### src/rtl/sensor_packet_framer.sv
// sensor_packet_framer
//   Buffers sensor payload bytes and frames them for the radio as
//   PREAMBLE, SYNC, NODE_ID, LEN, payload[0..LEN-1], CHECKSUM.
//   The checksum is the XOR of NODE_ID, LEN and every payload byte. It is
//   accumulated as those bytes are emitted.
//
// Ports
//   clk, rst_n        clock; synchronous active-low reset
//   enable            low aborts any frame and clears the block, like reset
//   s_valid/s_data    payload byte in; s_ready is the acceptance qualifier
//   flush             one-cycle request to frame a partial, non-empty buffer
//   radio_tx_data     byte to radio, stable from the send strobe until the next load
//   radio_send        one-cycle send strobe
//   radio_busy        radio busy transmitting
//   frame_active      high from the first header byte load until frame_done
//   frame_done        one-cycle pulse after the checksum byte completes
//   overflow          one-cycle pulse per dropped payload byte
//   tmo_err           sticky: busy failed to rise within BUSY_TMO cycles
//   dbg_state         current FSM state, for observation only
//
// Handshakes
//   Payload in: a byte transfers on each cycle where s_valid && s_ready are
//   both high. If s_valid is high with s_ready low while enabled, the byte
//   is dropped and overflow pulses.
//   Radio out: the radio_send strobe is only issued when radio_busy is low.
//   The radio must then raise busy and later drop it. Dropping busy marks
//   the byte as done.

module sensor_packet_framer #(
  parameter logic [7:0]  NODE_ID  = 8'h01,
  parameter int unsigned MAX_LEN  = 8,
  parameter logic [7:0]  PREAMBLE = 8'hAA,
  parameter logic [7:0]  SYNC     = 8'h7E,
  parameter int unsigned BUSY_TMO = 4
) (
  input  logic       clk,
  input  logic       rst_n,
  input  logic       enable,
  input  logic       s_valid,
  input  logic [7:0] s_data,
  output logic       s_ready,
  input  logic       flush,
  output logic [7:0] radio_tx_data,
  output logic       radio_send,
  input  logic       radio_busy,
  output logic       frame_active,
  output logic       frame_done,
  output logic       overflow,
  output logic       tmo_err,
  output logic [2:0] dbg_state
);

  localparam int CW = $clog2(MAX_LEN + 6);
  localparam int AW = (MAX_LEN > 1) ? $clog2(MAX_LEN) : 1;
  localparam int TW = $clog2(BUSY_TMO + 1);

  typedef enum logic [2:0] {
    ST_IDLE    = 3'd0,
    ST_LOAD    = 3'd1,
    ST_SEND    = 3'd2,
    ST_WAIT_HI = 3'd3,
    ST_WAIT_LO = 3'd4,
    ST_NEXT    = 3'd5,
    ST_DONE    = 3'd6
  } state_e;

  state_e          state_q, state_d;
  logic [CW-1:0]   count_q, count_d;
  logic [CW-1:0]   idx_q, idx_d;
  logic [7:0]      len_q, len_d;
  logic [7:0]      chk_q, chk_d;
  logic [7:0]      tx_data_q, tx_data_d;
  logic            frame_active_q, frame_active_d;
  logic            tmo_err_q, tmo_err_d;
  logic [TW-1:0]   tmo_cnt_q, tmo_cnt_d;
  logic [7:0]      buf_q [0:(1<<AW)-1];

  logic            wr_en;
  logic [CW-1:0]   count_after;
  logic [CW-1:0]   last_idx;
  logic [7:0]      cur_byte;

  assign s_ready       = enable && (state_q == ST_IDLE) && (count_q < CW'(MAX_LEN));
  assign wr_en         = s_valid && s_ready;
  assign overflow      = s_valid && !s_ready && enable;
  assign count_after   = count_q + CW'(wr_en);
  // Index of the checksum byte: four header bytes precede the payload.
  assign last_idx      = CW'(len_q) + CW'(4);

  assign radio_send    = (state_q == ST_SEND);
  assign frame_done    = (state_q == ST_DONE);
  assign radio_tx_data = tx_data_q;
  assign frame_active  = frame_active_q;
  assign tmo_err       = tmo_err_q;
  assign dbg_state     = state_q;

  // Byte selected by the frame position.
  always_comb begin
    cur_byte = 8'h00;
    if (idx_q == CW'(0))       cur_byte = PREAMBLE;
    else if (idx_q == CW'(1))  cur_byte = SYNC;
    else if (idx_q == CW'(2))  cur_byte = NODE_ID;
    else if (idx_q == CW'(3))  cur_byte = len_q;
    else if (idx_q == last_idx) cur_byte = chk_q;
    else                       cur_byte = buf_q[AW'(idx_q - CW'(4))];
  end

  always_comb begin
    state_d        = state_q;
    count_d        = count_q;
    idx_d          = idx_q;
    len_d          = len_q;
    chk_d          = chk_q;
    tx_data_d      = tx_data_q;
    frame_active_d = frame_active_q;
    tmo_err_d      = tmo_err_q;
    tmo_cnt_d      = tmo_cnt_q;

    case (state_q)
      ST_IDLE: begin
        count_d = count_after;
        // A byte written this cycle counts toward the trigger, so a byte
        // that arrives with flush, or that fills the buffer, is framed.
        if ((count_after == CW'(MAX_LEN)) || (flush && (count_after != '0))) begin
          len_d   = 8'(count_after);
          idx_d   = '0;
          chk_d   = 8'h00;
          state_d = ST_LOAD;
        end
      end
      ST_LOAD: begin
        tx_data_d      = cur_byte;
        frame_active_d = 1'b1;
        if (!radio_busy) state_d = ST_SEND;
      end
      ST_SEND: begin
        tmo_cnt_d = '0;
        state_d   = ST_WAIT_HI;
      end
      ST_WAIT_HI: begin
        if (radio_busy) begin
          state_d = ST_WAIT_LO;
        end else if (tmo_cnt_q == TW'(BUSY_TMO - 1)) begin
          // The radio never acknowledged. The byte is treated as sent so
          // the frame still completes and no byte is repeated.
          tmo_err_d = 1'b1;
          state_d   = ST_NEXT;
        end else begin
          tmo_cnt_d = tmo_cnt_q + TW'(1);
        end
      end
      ST_WAIT_LO: begin
        if (!radio_busy) state_d = ST_NEXT;
      end
      ST_NEXT: begin
        // Fold NODE_ID, LEN and the payload into the checksum once each is out.
        if ((idx_q >= CW'(2)) && (idx_q < last_idx)) chk_d = chk_q ^ tx_data_q;
        if (idx_q == last_idx) begin
          state_d = ST_DONE;
        end else begin
          idx_d   = idx_q + CW'(1);
          state_d = ST_LOAD;
        end
      end
      ST_DONE: begin
        frame_active_d = 1'b0;
        count_d        = '0;
        idx_d          = '0;
        chk_d          = 8'h00;
        tx_data_d      = 8'h00;
        state_d        = ST_IDLE;
      end
      default: state_d = ST_IDLE;
    endcase

    // A low enable drops everything, including a partial frame.
    if (!enable) begin
      state_d        = ST_IDLE;
      count_d        = '0;
      idx_d          = '0;
      len_d          = 8'h00;
      chk_d          = 8'h00;
      tx_data_d      = 8'h00;
      frame_active_d = 1'b0;
      tmo_err_d      = 1'b0;
      tmo_cnt_d      = '0;
    end
  end

  always_ff @(posedge clk) begin
    if (!rst_n) begin
      state_q        <= ST_IDLE;
      count_q        <= '0;
      idx_q          <= '0;
      len_q          <= 8'h00;
      chk_q          <= 8'h00;
      tx_data_q      <= 8'h00;
      frame_active_q <= 1'b0;
      tmo_err_q      <= 1'b0;
      tmo_cnt_q      <= '0;
    end else begin
      state_q        <= state_d;
      count_q        <= count_d;
      idx_q          <= idx_d;
      len_q          <= len_d;
      chk_q          <= chk_d;
      tx_data_q      <= tx_data_d;
      frame_active_q <= frame_active_d;
      tmo_err_q      <= tmo_err_d;
      tmo_cnt_q      <= tmo_cnt_d;
    end
  end

  // Payload storage. The data needs no reset because count gates every read.
  always_ff @(posedge clk) begin
    if (wr_en) buf_q[AW'(count_q)] <= s_data;
  end

endmodule
### config.mk
export PLATFORM = ihp-sg13g2
export DESIGN_NAME = sensor_packet_framer
export DESIGN_NICKNAME = d
export VERILOG_FILES = /design/src/rtl/sensor_packet_framer.sv
export SDC_FILE = /design/constraint.sdc
export NUM_CORES = 1
export LEC_CHECK = 0
export ABC_CLOCK_PERIOD_IN_PS = 1300
export CAP_MARGIN = 20
export CORE_ASPECT_RATIO = 1.4
export CORE_MARGIN = 18
export CORE_UTILIZATION = 56
export DETAILED_ROUTE_END_ITERATION = 10
export DONT_BUFFER_PORTS = 1
export GPL_TIMING_DRIVEN = 0
export PLACE_DENSITY_LB_ADDON = 0.3
export SLEW_MARGIN = 20
export SYNTH_ARGS = -nofsm -noshare
export SYNTH_HDL_FRONTEND = slang
export SYNTH_SLANG_ARGS = --single-unit
### constraint.sdc
create_clock -name clk -period 1.3 [get_ports clk]
set_input_delay 0.13 -clock clk [delete_from_list [all_inputs] [get_ports clk]]
set_output_delay 0.13 -clock clk [all_outputs]
set_load 0.005 [all_outputs]
* After elaboration in Yosys (flattened, before gate mapping) *
Memories as Yosys holds them, arrays and structs flattened.
Cells that the tools add are included.

storage, ports and cells
  register bits = 36
  latch bits = 0
  RAM bits = 64
  bits in read-only memories = 0
  bits of input ports = 14
  output and inout bits = 17
  word-level logic and storage cells = 89
  memories = 1

memory list
  memory  words  width  rd ports  clocked after memory_dff  write ports  line  source
  buf_q   8      8      1         0                         1            76    logic [7:0] buf_q [0:(1<<AW)-1];

operators by class
  add/sub/neg operators = 5
  multipliers = 0
  div/mod/pow operators = 0
  order comparisons = 3
  equality and inequality tests = 20
  shift operators = 0
  muxes and demuxes = 26
  bitwise logic cells = 2
  reductions and logical operators = 23

operators with widths
  cell                                                                                  number
  8-bit 2-to-1 mux                                                                      7
  3-bit 2-to-1 mux                                                                      8
  8-bit case mux with 3 select lines                                                    1
  3-bit case mux with 6 select lines                                                    1
  8-bit case mux with 2 select lines                                                    1
  2-bit != test (second input constant)                                                 6
  4-bit case mux with 3 select lines                                                    1
  3-bit AND reduction                                                                   4
  3-bit by 2-bit equality test with 1-bit output (second input constant)                3
  3-bit equality test (second input constant)                                           3
  4-bit by 2-bit equality test with 1-bit output (second input constant)                2
  4-bit 2-to-1 mux                                                                      2
  4-bit case mux with 2 select lines                                                    1
  8-bit XOR                                                                             1
  1-bit logical AND                                                                     7
  3-bit case mux with 2 select lines                                                    1
  2-bit nonzero test                                                                    3
  4-bit by 1-bit adder with 4-bit output                                                1
  4-bit by 1-bit adder with 4-bit output (second input constant)                        1
  4-bit by 3-bit adder with 4-bit output (second input constant)                        1
  4-bit by 1-bit equality test with 1-bit output (second input constant)                1
  4-bit equality test                                                                   1
  4-bit equality test (second input constant)                                           1
  4-bit by 2-bit greater-or-equal comparator with 1-bit output (second input constant)  1
  18 further kinds                                                                      20

* Logic depth before layout (Yosys ltp) *
Gate-level depths: netlist of run 1.

  word-level depth = 10
  mapped depth = 10
  depth with buffers taken out = 7

* Least setup slack after synthesis of run 1 *
Ideal clock, no wire load.

  path kind = flip-flop to flip-flop
  start point = register count_q[0]
  end point = register chk_q[6]
  setup time = 0.126 ns
  data arrival time = 1.156 ns
  required time = 1.174 ns
  slack = 0.017 ns
  cell stages (with the launch flop) = 10
  path buffers = 3
  period minus slack after synthesis = 1.283 ns
  cell sequence = dfrbpq_1 buf_2 nor3_1 mux2_1 o21ai_1 buf_2 nand3_1 a21o_2 buf_8 o21ai_1

between the ends
  cells in the longest elaborated chain, start to end = 9
  elaborated cells on any way between the ends = 10
  classes of those cells = add/sub: 1; order compare: 1; eq/ne: 2; reduce/logical: 6

RTL lines
  element                                                      line  source
  start, declared                                              68    logic [CW-1:0] count_q, count_d;
  start signal, assigned                                       203   count_q <= count_d;
  4-bit less-than comparator                                   83    assign s_ready = enable && (state_q == ST_IDLE) && (count_q < CW'(MAX_LEN));
  1-bit logical AND                                            83
  1-bit logical AND                                            84    assign wr_en = s_valid && s_ready;
  4-bit by 1-bit adder with 4-bit output *                     86    assign count_after = count_q + CW'(wr_en);
  4-bit nonzero test                                           124   if ((count_after == CW'(MAX_LEN)) || (flush && (count_after != '0))) begin
  1-bit logical AND                                            124
  1-bit logical OR *                                           124
  2-bit by 1-bit != test with 1-bit output (no source line) *  --
  3-bit AND reduction (no source line) *                       --
  end signal, assigned                                         206   chk_q <= chk_d;
  end, declared                                                71    logic [7:0] chk_q, chk_d;

Mark *: on every way between the ends. The rest lies on a longest branch, timed or not.
A chain may end at the register's enable or synchronous reset.

* Final worst setup path of run 1 *
  start point = register count_q[1]
  end point = register state_q[0], in the netlist dbg_state[0]

between the ends
  cells in the longest elaborated chain, start to end = 9
  elaborated cells on any way between the ends = 10
  classes of those cells = add/sub: 1; order compare: 1; eq/ne: 2; reduce/logical: 6

RTL lines
  element                                                      line  source
  4-bit less-than comparator                                   83
  1-bit logical AND                                            83
  1-bit logical AND                                            84
  4-bit by 1-bit adder with 4-bit output *                     86
  4-bit nonzero test                                           124
  1-bit logical AND                                            124
  1-bit logical OR *                                           124
  2-bit by 1-bit != test with 1-bit output (no source line) *  --
  4-bit AND reduction (no source line) *                       --
  end signal, assigned                                         202   state_q <= state_d;
  end, declared                                                67    state_e state_q, state_d;

Marks and branches as above.

==> results of run 1 <==
routing by layer:
layer	vias to the layer above	wire length, um	global-route usage [%]
Metal1	2087	-	-
Metal2	1966	10300	25.3
Metal3	256	6790	11.4
Metal4	2	1940	1.40
Metal5	-	33	0
cell usage after synthesis (11+ instances only):
cell        n
a21oi_1    24
buf_1      20
inv_1      21
nor2b_1    15
nand2_1    26
nor3_1     12
buf_2      17
mux2_1     81
mux4_1     16
o21ai_1    25
a21o_1     11
a22oi_1    19
nor2_1     31
dfrbpq_1  100
critical path, stage by stage (launching register included):
cell and delay, ns:
dfrbpq_2 0.20, buf_8 0.09, nor3_2 0.09, mux2_1 0.19, buf_1 0.08, buf_1 0.07, buf_1 0.07, buf_1 0.06
buf_1 0.06, buf_1 0.07, buf_1 0.07, buf_1 0.08, nor3_2 0.10, nor3_1 0.05
where the power goes:
part | internal [mW] | switching, mW
registers | 4.32 | 0.0430
clock network | 1.87 | 0.926
logic | 0.129 | 0.140
total | 6.31 | 1.11
what timing repair did:
action	in CTS	in global routing
pin swaps	17	26
resized for setup	79	44
setup buffers	24	36
setup endpoints to repair	92	94
hold buffers	0	0
path summary, 6_finish.rpt:
check / to / slack, ns / cells past startpoint
setup / recovery: dbg_state[0] / -0.11 / 13
hold / removal: radio_tx_data[1] / 0.08 / 2
setup reg to reg: dbg_state[0] / -0.11 / 13
hold reg to reg: tmo_cnt_q[2] / 0.28 / 2
sequential cells by signal (all words and copies together), names as in the netlist:
register,flops
tmo_cnt_q,3
buf_q,64
len_q,4
dbg_state,3
tmo_err,1
chk_q,8
idx_q,4
count_q,4
radio_tx_data,8
frame_active,1
cell usage in the layout (no fill, tap or decap), types with 6 or more instances in the layout:
cell type  netlist  final
tiehi            1    100
dfrbpq_1       100     91
mux2_1          81     81
buf_1           20     69
inv_1           21     30
buf_8            2     27
o21ai_1         25     25
nor2_1          31     24
nand2_1         26     22
buf_16           1     21
a21oi_1         24     19
a22oi_1         19     19
mux4_1          16     16
nor2b_1         15     14
buf_2           17     13
nor2_2           4     11
a21o_1          11     11
and3_1          10     10
dfrbpq_2         0      9
nor3_1          12      7
nand3_1          7      7
nand2b_1         7      6
final cells by class:
type	instances	area (um^2)
clock buffer	17	749
clock inverter	12	65.3
fill	624	4320
multi-input combinational	314	4280
timing repair buffer	78	925
tie	100	726
inverter	22	131
sequential	100	4920
buffer	38	577
logic make-up after synthesis:
| kind of cell | Yosys count | share of synthesized area [%] |
|---|---|---|
| buf+inv | 67 | 6.09 |
| flops | 100 | 50.9 |
| compound gates | 82 | 8.66 |
| mux | 97 | 21.6 |
| simple gates | 133 | 12.4 |
| xor+xnor | 2 | 0.302 |
| other cells | 1 | 0.0754 |
==> impl_summary.log, run 1 <==
[metrics] result of the run: finished, violations left
[metrics] violations in the final reports: fanout limit, setup timing
[metrics] Initial Utilization: 57.7%
[metrics] Die Wd: 147 um
[metrics] Setup-failing EPs final: 70
[metrics] detailed-route wire length: 19,100 um
[metrics] global route overflow: 0
[metrics] layout-stage area growth over the synthesis result: 28.5%
[metrics] first-pass GRT wire length: about 28,000 um
[metrics] sequential element share of the synthesized area: 50.9%
[metrics] worst setup path startpoint: count_q[1]
[metrics] part of the cycle the worst path needs: 109%
[metrics] H-tree levels: 4
[metrics] number of cells produced by synthesis: a little under 500
[metrics] Non-Filler Instances: 681
[metrics] die area: 28,100 um^2
[metrics] biggest area consumer among synthesized cells: dfrbpq_1
[metrics] clock net sink count: 100
[metrics] ratio of total power to cell area: ~600 nW/um^2
[metrics] share of final-layout standard cells stronger than drive strength 1: 16.4%
[metrics] pins over their fanout limit: 1
[metrics] inserted tap cell count: 0
[metrics] Fmax: 708 MHz
[metrics] startpoint of the lowest-slack hold path: enable
[metrics] Via-to-Cell Ratio: between 6 and 7
[metrics] dominant register cell in the synthesized netlist: dfrbpq_1
[metrics] Critical R2R Launch: count_q[1]
[metrics] Power Total: 7.42 mW
[metrics] via count: ~4,300
[metrics] post-route design area: approximately 12,000 um^2
[metrics] Setup WS post-layout: -0.113 ns
[metrics] number of global-route vias before repair: 4,044
[metrics] detailed-routing iteration count for the pre-antenna-repair pass: 5
[metrics] Tmin final: approximately 1.4 ns
[metrics] setup repair after global routing missed its margin: yes
[metrics] average wire per cell in the routed design: between 20 and 30 um
[metrics] number of I/O pins: 31
[metrics] initial antenna violation count: 0
[metrics] largest cells by area after synthesis: dfrbpq_1 (51%), mux2_1 (15%), mux4_1 (6.3%)
[metrics] Post-Place Worst Slack: -0.569 ns
[metrics] Crit path required time: 1.47 ns
[metrics] total count of hold-check failures in the final report: 0
[metrics] classification of the worst setup path: register to register
[metrics] P_leak: 380 nW
[metrics] largest net degree at the start of global routing: 17
[metrics] total standard cell area after synthesis: 9630 um^2
[metrics] clock latency on the worst-skew pair: 0.29 ns
[metrics] Final Max Slew Viols: 0
[metrics] fraction of the core area covered by cells at the end of the flow: 74.1%
[metrics] clock slew seen by the registers of the worst setup and hold paths: around 0.030 ns
[metrics] hold slack: 0.0824 ns
[metrics] total half-perimeter wirelength after legalization and detailed placement: about 12,000 um
[metrics] total of buffers placed on input and output ports: 0
[metrics] final weighted congestion in routability-driven placement: 0.464
[metrics] number of violations reported at the end of detailed-routing iteration 0: 343
[metrics] antenna diode count: 0
[metrics] endpoint kind of the worst setup timing path: register
[metrics] Avg Inst Size Synth: 20.0 um^2
[metrics] die span in y: 191 um
[metrics] Synth warnings: 1
[metrics] critical path fanouts, max: 8
[metrics] Cell Area, Placed: 10,500 um^2
[metrics] Unique masters post-synth: 37
[metrics] Worst setup SP type: register
[metrics] total CTS buffers: 17
[metrics] clock tree from TritonCTS: built
[metrics] core box area: 16,700 um^2
[metrics] Max-cap violations: 0
[metrics] classification of the worst-slack hold path: input pin to register
[metrics] setup_tns: -2.40 ns
[metrics] Worst Max-Slew Pin Slew: 0.243 ns
[metrics] CTS max path bufs: 2
[metrics] Residual DRC: 0
[metrics] antenna violation net count after detailed routing: 0
[metrics] Row Count: 40
[metrics] Max IR drop VDD: 6280 uV
[metrics] area share of the largest cell type after synthesis: 50.9%
[metrics] flop and latch count out of synthesis: 100
[metrics] Tot GR Track Use: 9.04%
[metrics] # nets final: 685
[metrics] placed instance count: 601
[metrics] clock root buffer: buf_8
[metrics] CP Data Arrival Time: 1.58 ns
[metrics] Slew Limit Headroom: 90.3%
[metrics] setup skew after layout: between 0.007 and 0.008 ns
(Power assumes the default switching activity.)
==> inputs of run 2 (changes only) <==
--- a/config.mk
+++ b/config.mk
@@ -9,7 +9,7 @@
 export CAP_MARGIN = 20
 export CORE_ASPECT_RATIO = 1.4
 export CORE_MARGIN = 18
-export CORE_UTILIZATION = 56
+export CORE_UTILIZATION = 33
 export DETAILED_ROUTE_END_ITERATION = 10
 export DONT_BUFFER_PORTS = 1
 export GPL_TIMING_DRIVEN = 0
==> impl_summary.log, run 2 (synthesized netlist as in run 1, its figures left out) <==
[metrics] result of the run: finished, violations left
[metrics] violations in the final reports: fanout limit, setup timing
[metrics] P_leak: 1110 nW
[metrics] H-tree levels: 4
[metrics] global route hottest layer: Metal2
[metrics] global route overflow: 0
[metrics] FF-to-FF path depth: 10
[metrics] Slew Limit Headroom: 89.8%
[metrics] first-pass GRT wire length: 29,600 um
[metrics] Via-to-Cell Ratio: 6.03
[metrics] average wire per cell in the routed design: 28.1 um
[metrics] layout-stage area growth over the synthesis result: 30.6%
[metrics] Worst Max-Slew Pin Slew: roughly 0.26 ns
[metrics] setup repair after global routing missed its margin: yes
[metrics] # nets final: 693
[metrics] hold buffer count at CTS: 0
[metrics] Max-cap violations: 0
[metrics] Max IR drop VDD: 8270 uV
[metrics] number of violations reported at the end of detailed-routing iteration 0: 314
[metrics] placed instance count: 601
[metrics] total count of hold-check failures in the final report: 0
[metrics] commonest non-fill, non-tap cell in the layout: tiehi
[metrics] Initial Utilization: 33.4%
[metrics] fraction of the core area covered by cells at the end of the flow: 43.6%
[metrics] antenna violation net count after detailed routing: 0
[metrics] GRT Metal3 Usage: 8.41%
[metrics] library cell appearing most often on the critical path: buf_8
[metrics] clock tree from TritonCTS: built
[metrics] highest-count cells in the layout ignoring fill and taps: tiehi (100), dfrbpq_1 (90), mux2_1 (81)
[metrics] Reg with most FFs: buf_q
[metrics] Final Max Slew Viols: 0
[metrics] clock net sink count: 100
[metrics] part of the cycle the worst path needs: 108%
[metrics] Setup WS post-layout: -0.102 ns
[metrics] cell breakdown of the critical path: buf_8, or3_1, buf_8, nor2_2, nand3_1, buf_2, buf_8, nand2b_2, a21o_1, a21oi_2
[metrics] pins over their fanout limit: 1
[metrics] die span in y: 238 um
[metrics] Non-Filler Instances: 689
[metrics] GR Layer Usage Metal2: 16.6%
[metrics] classification of the worst setup path: register to register
[metrics] via count: between 4,000 and 5,000
[metrics] Tmin final: 1.40 ns
[metrics] CTS max path bufs: 2
[metrics] endpoint kind of the worst setup timing path: register
[metrics] flip-flop count of the largest register, all copies and words added: 64
[metrics] Cells on Worst Hold Path: 2
[metrics] Tot GR Track Use: 6.07%
[metrics] number of I/O pins: 31
[metrics] detailed-route wire length: 19,300 um
[metrics] Post-Place Worst Slack: -0.604 ns
[metrics] critical path fanouts, max: 3
[metrics] clock root buffer: buf_8
[metrics] Power Total: about 7.4 mW
[metrics] inserted tap cell count: 0
[metrics] biggest cell delay along the critical path: approximately 0.19 ns
[metrics] critical-path cell with the highest stage delay: dfrbpq_2
[metrics] CP Data Arrival Time: 1.57 ns
[metrics] detailed-routing iteration count for the pre-antenna-repair pass: 4
[metrics] setup skew after layout: 0.00907 ns
[metrics] classification of the worst-slack hold path: input pin to register
[metrics] initial antenna violation count: 0
[metrics] total of buffers placed on input and output ports: 0
[metrics] Fmax: between 700 and 800 MHz
[metrics] core box area: 28,800 um^2
[metrics] clock latency on the worst-skew pair: 0.30 ns
[metrics] share of final-layout standard cells stronger than drive strength 1: 19.2%
[metrics] Row Count: 53
[metrics] largest net degree at the start of global routing: 17
[metrics] clock slew seen by the registers of the worst setup and hold paths: approximately 0.030 ns
[metrics] Setup-failing EPs final: 78
[metrics] die area: 42,900 um^2
[metrics] Crit path required time: 1.47 ns
[metrics] total CTS buffers: 17
[metrics] antenna diode count: 0
[metrics] number of global-route vias before repair: 4,100
[metrics] Die Wd: 180 um
[metrics] final weighted congestion in routability-driven placement: about 0.47
[metrics] Worst setup SP type: register
[metrics] Metal4 Track Usage GR: 0.331%
[metrics] ratio of total power to cell area: 592 nW/um^2
[metrics] Residual DRC: 0
[metrics] total half-perimeter wirelength after legalization and detailed placement: 13,500 um
-- run 2: changes by cell type in the layout (fill, tap and decap cells not counted), moves of 2 or more --
cell     delta
buf_4       +6
buf_1       -4
buf_2       +4
nor2b_1     -3
nor2b_2     +3
a21oi_1     -2
a21oi_2     +2
buf_16      +2
nor4_1      +2
nor4_2      -2
-- run 2: timing repair --
action                                  4_1_cts  5_1_grt
gates resized for setup                      92       52
endpoints found under the setup margin       94       95
pin swaps                                    24       37
setup buffers                                48       25
-- run 2: final cells by class --
type | instances | area (um^2)
Clock buffer | 17 | 749
Fill cell | 1677 | 16300
Inverter | 22 | 134
Sequential cell | 100 | 4920
Tie cell | 100 | 726
Buffer | 39 | 610
Multi-Input combinational cell | 314 | 4290
Timing Repair Buffer | 85 | 1080
Clock inverter | 12 | 65.3
-- run 2: through the flow --
stage                     TNS [ns]  hold slack (ns)  cell area (um^2)
final                        -3.17           0.0749             12600
after global routing         -9.31           0.0509             12600
after detailed placement    -21.48            0.272             10500
after CTS                    -1.14           0.0695             12200
after global placement       -9.91            0.262             10300
after floorplan                  0            0.250             10300
-- run 2: where the power goes --
| part | switching (mW) | internal (mW) |
|---|---|---|
| Combinational | 0.142 | 0.138 |
| Sequential | 0.0415 | 4.32 |
| Clock | 0.933 | 1.87 |
-- run 2: final timing paths --
| path | start | to | slack [ns] |
|---|---|---|---|
| worst min register to register | tmo_cnt_q[2] | tmo_cnt_q[2] | 0.29 |
| worst max-delay path | dbg_state[1] | len_q[2] | -0.10 |
| worst max register to register | dbg_state[1] | len_q[2] | -0.10 |
| worst min-delay path | enable | radio_tx_data[3] | 0.07 |
-- run 2: worst max-delay path: cells and delay by family, from the launching register on --
family,cells,cell delay (ns)
flops,1,0.19
simple gates,4,0.52
buf+inv,4,0.38
compound gates,2,0.19
-- run 2: layer usage --
metal   share of wire, %  wire length, um  vias to the layer above
Metal2                55            10700                     1877
Metal5                 0                0                        -
Metal3                39             7600                      180
Metal1                 -                -                     2100
Metal4               5.3             1020                        0
==> inputs of run 3 (changes only) <==
--- a/config.mk
+++ b/config.mk
@@ -14,6 +14,7 @@
 export DONT_BUFFER_PORTS = 1
 export GPL_TIMING_DRIVEN = 0
 export PLACE_DENSITY_LB_ADDON = 0.3
+export SKIP_LAST_GASP = 1
 export SLEW_MARGIN = 20
 export SYNTH_ARGS = -nofsm -noshare
 export SYNTH_HDL_FRONTEND = slang
==> impl_summary.log, run 3 (synthesized netlist as in run 1, its figures left out) <==
[metrics] inserted tap cell count: 0
[metrics] Worst setup SP type: register
[metrics] Slew Limit Headroom: 90.8%
[metrics] hold slack: between 0.07 and 0.08 ns
[metrics] total count of hold-check failures in the final report: 0
[metrics] commonest non-fill, non-tap cell in the layout: tiehi
[metrics] number of I/O pins: 31
[metrics] Via-to-Cell Ratio: 5.98
[metrics] global route overflow: 0
[metrics] endpoint kind of the worst setup timing path: register
[metrics] first-pass GRT wire length: 29,500 um
[metrics] top routing layer in use: Metal5
[metrics] detailed-routing iteration count for the pre-antenna-repair pass: 4
[metrics] result of the run: finished, violations left
[metrics] pins over their fanout limit: 1
[metrics] flip-flop count of the largest register, all copies and words added: 64
[metrics] Worst Max-Slew Pin Slew: 0.231 ns
[metrics] clock root buffer: buf_8
[metrics] initial antenna violation count: 0
[metrics] CP Data Arrival Time: 1.57 ns
[metrics] detailed-route wire length: 19,500 um
[metrics] clock slew seen by the registers of the worst setup and hold paths: ~0.030 ns
[metrics] die span in y: 238 um
[metrics] average wire per cell in the routed design: around 28 um
[metrics] part of the cycle the worst path needs: 108%
[metrics] largest net degree at the start of global routing: 17
[metrics] via count: 4,165
[metrics] Fmax: 709 MHz
[metrics] Residual DRC: 0
[metrics] classification of the worst setup path: register to register
[metrics] clock net sink count: 100
[metrics] Die Wd: roughly 180 um
[metrics] antenna violation net count after detailed routing: 0
[metrics] fill cell instance count of the final layout: 1,684
[metrics] ratio of total power to cell area: 595 nW/um^2
[metrics] Reg with most FFs: buf_q
[metrics] Max IR drop VDD: about 8600 uV
[metrics] highest-count cells in the layout ignoring fill and taps: tiehi (100), dfrbpq_1 (90), mux2_1 (81)
[metrics] placed instance count: 601
[metrics] Metal4 Routed Length: 1010 um
[metrics] Setup-failing EPs final: 82
[metrics] number of violations reported at the end of detailed-routing iteration 0: 247
[metrics] Setup WS post-layout: -0.110 ns
[metrics] total of buffers placed on input and output ports: 0
[metrics] Detail Route Metal3 WL: 7620 um
[metrics] Tot GR Track Use: 6.06%
[metrics] # nets final: 700
[metrics] CTS max path bufs: 2
[metrics] layout-stage area growth over the synthesis result: 30.0%
[metrics] Max-cap violations: 0
[metrics] flip-flop and latch area: 4920 um^2
[metrics] Non-Filler Instances: 696
[metrics] Row Count: 53
[metrics] setup repair after global routing missed its margin: yes
[metrics] number of global-route vias before repair: 4,099
[metrics] violations in the final reports: fanout limit, setup timing
[metrics] total half-perimeter wirelength after legalization and detailed placement: about 13,000 um
[metrics] antenna diode count: 0
[metrics] Final Max Slew Viols: 0
[metrics] area of the multi-input gates: around 4300 um^2
[metrics] classification of the worst-slack hold path: input pin to register
[metrics] critical path fanouts, max: 8
[metrics] wl on Metal2: 10,800 um
[metrics] Initial Utilization: approximately a third
[metrics] final weighted congestion in routability-driven placement: about 0.47
[metrics] Tmin final: 1.41 ns
[metrics] P_leak: 1110 nW
[metrics] total CTS buffers: 17
[metrics] Power Total: ~7.5 mW
[metrics] core box area: just under 30,000 um^2
[metrics] H-tree levels: 4
[metrics] setup skew after layout: ~0.012 ns
[metrics] Crit path required time: 1.46 ns
[metrics] share of final-layout standard cells stronger than drive strength 1: 17.5%
[metrics] die area: 42,900 um^2
[metrics] clock latency on the worst-skew pair: 0.30 ns
[metrics] clock tree from TritonCTS: built
==> run 3: cell count changes in the layout (fill, tap and decap cells not counted), moves of 2 or more <==
cell | before | now
nand2_2 | 6 | 4
nand2_1 | 21 | 23
buf_1 | 65 | 74
buf_16 | 23 | 21
buf_4 | 9 | 12
nor2_1 | 24 | 26
nor2_2 | 11 | 9
buf_2 | 17 | 15
==> run 3: where the power goes <==
group / total [mW] / internal, mW / switching [mW]
logic: 0.286 / 0.143 / 0.142
registers: 4.36 / 4.32 / 0.0416
clock network: 2.81 / 1.87 / 0.936
==> run 3: cell type report <==
type | instances | area share [%]
Sequential cell | 100 | 39.3
Multi-Input combinational cell | 314 | 34.1
Inverter | 22 | 1.04
Tie cell | 100 | 5.80
Clock buffer | 17 | 5.99
Buffer | 39 | 4.83
Clock inverter | 12 | 0.522
Timing Repair Buffer | 92 | 8.47
==> run 3: repair_timing <==
item                       4_1_cts  5_1_grt
pin swaps                       23       26
hold buffers                     0        0
setup endpoints to repair       94       95
setup buffers                   48       27
gates resized for setup         87       40
==> run 3: worst max-delay path: stages, from the launching register on <==
cell	delay, ns
dfrbpq_2	0.19
buf_8	0.08
nor3_2	0.10
mux2_1	0.19
o21ai_1	0.11
buf_2	0.12
buf_8	0.08
nand3_1	0.07
a21o_2	0.15
buf_8	0.09
o21ai_1	0.10
==> run 3: worst paths after layout <==
path	startpoint	to	slack, ns	cells past startpoint
worst min-delay path	enable	radio_tx_data[3]	0.08	2
worst max register to register	count_q[0]	chk_q[6]	-0.11	10
worst min register to register	tmo_cnt_q[2]	tmo_cnt_q[2]	0.29	2
worst max-delay path	count_q[0]	chk_q[6]	-0.11	10
==> run 3: per-stage QoR <==
stage	setup slack [ns]	TNS (ns)	utilization (%)	instance area (um^2)
global route	-0.179	-9.37	43.4	12500
global placement	-0.228	-9.91	35.9	10300
CTS	-0.0822	-1.22	42.1	12100
finish	-0.110	-4.53	43.4	12500
floorplan	0.0173	0	-	10300
detailed placement	-0.604	-21.48	36.4	10500
==> run 3: per-layer routing <==
metal   track usage [%]  up-vias
Metal2             16.6     1891
Metal4            0.331        2
Metal5                0        -
Metal3             8.34      157
Metal1                -     2115
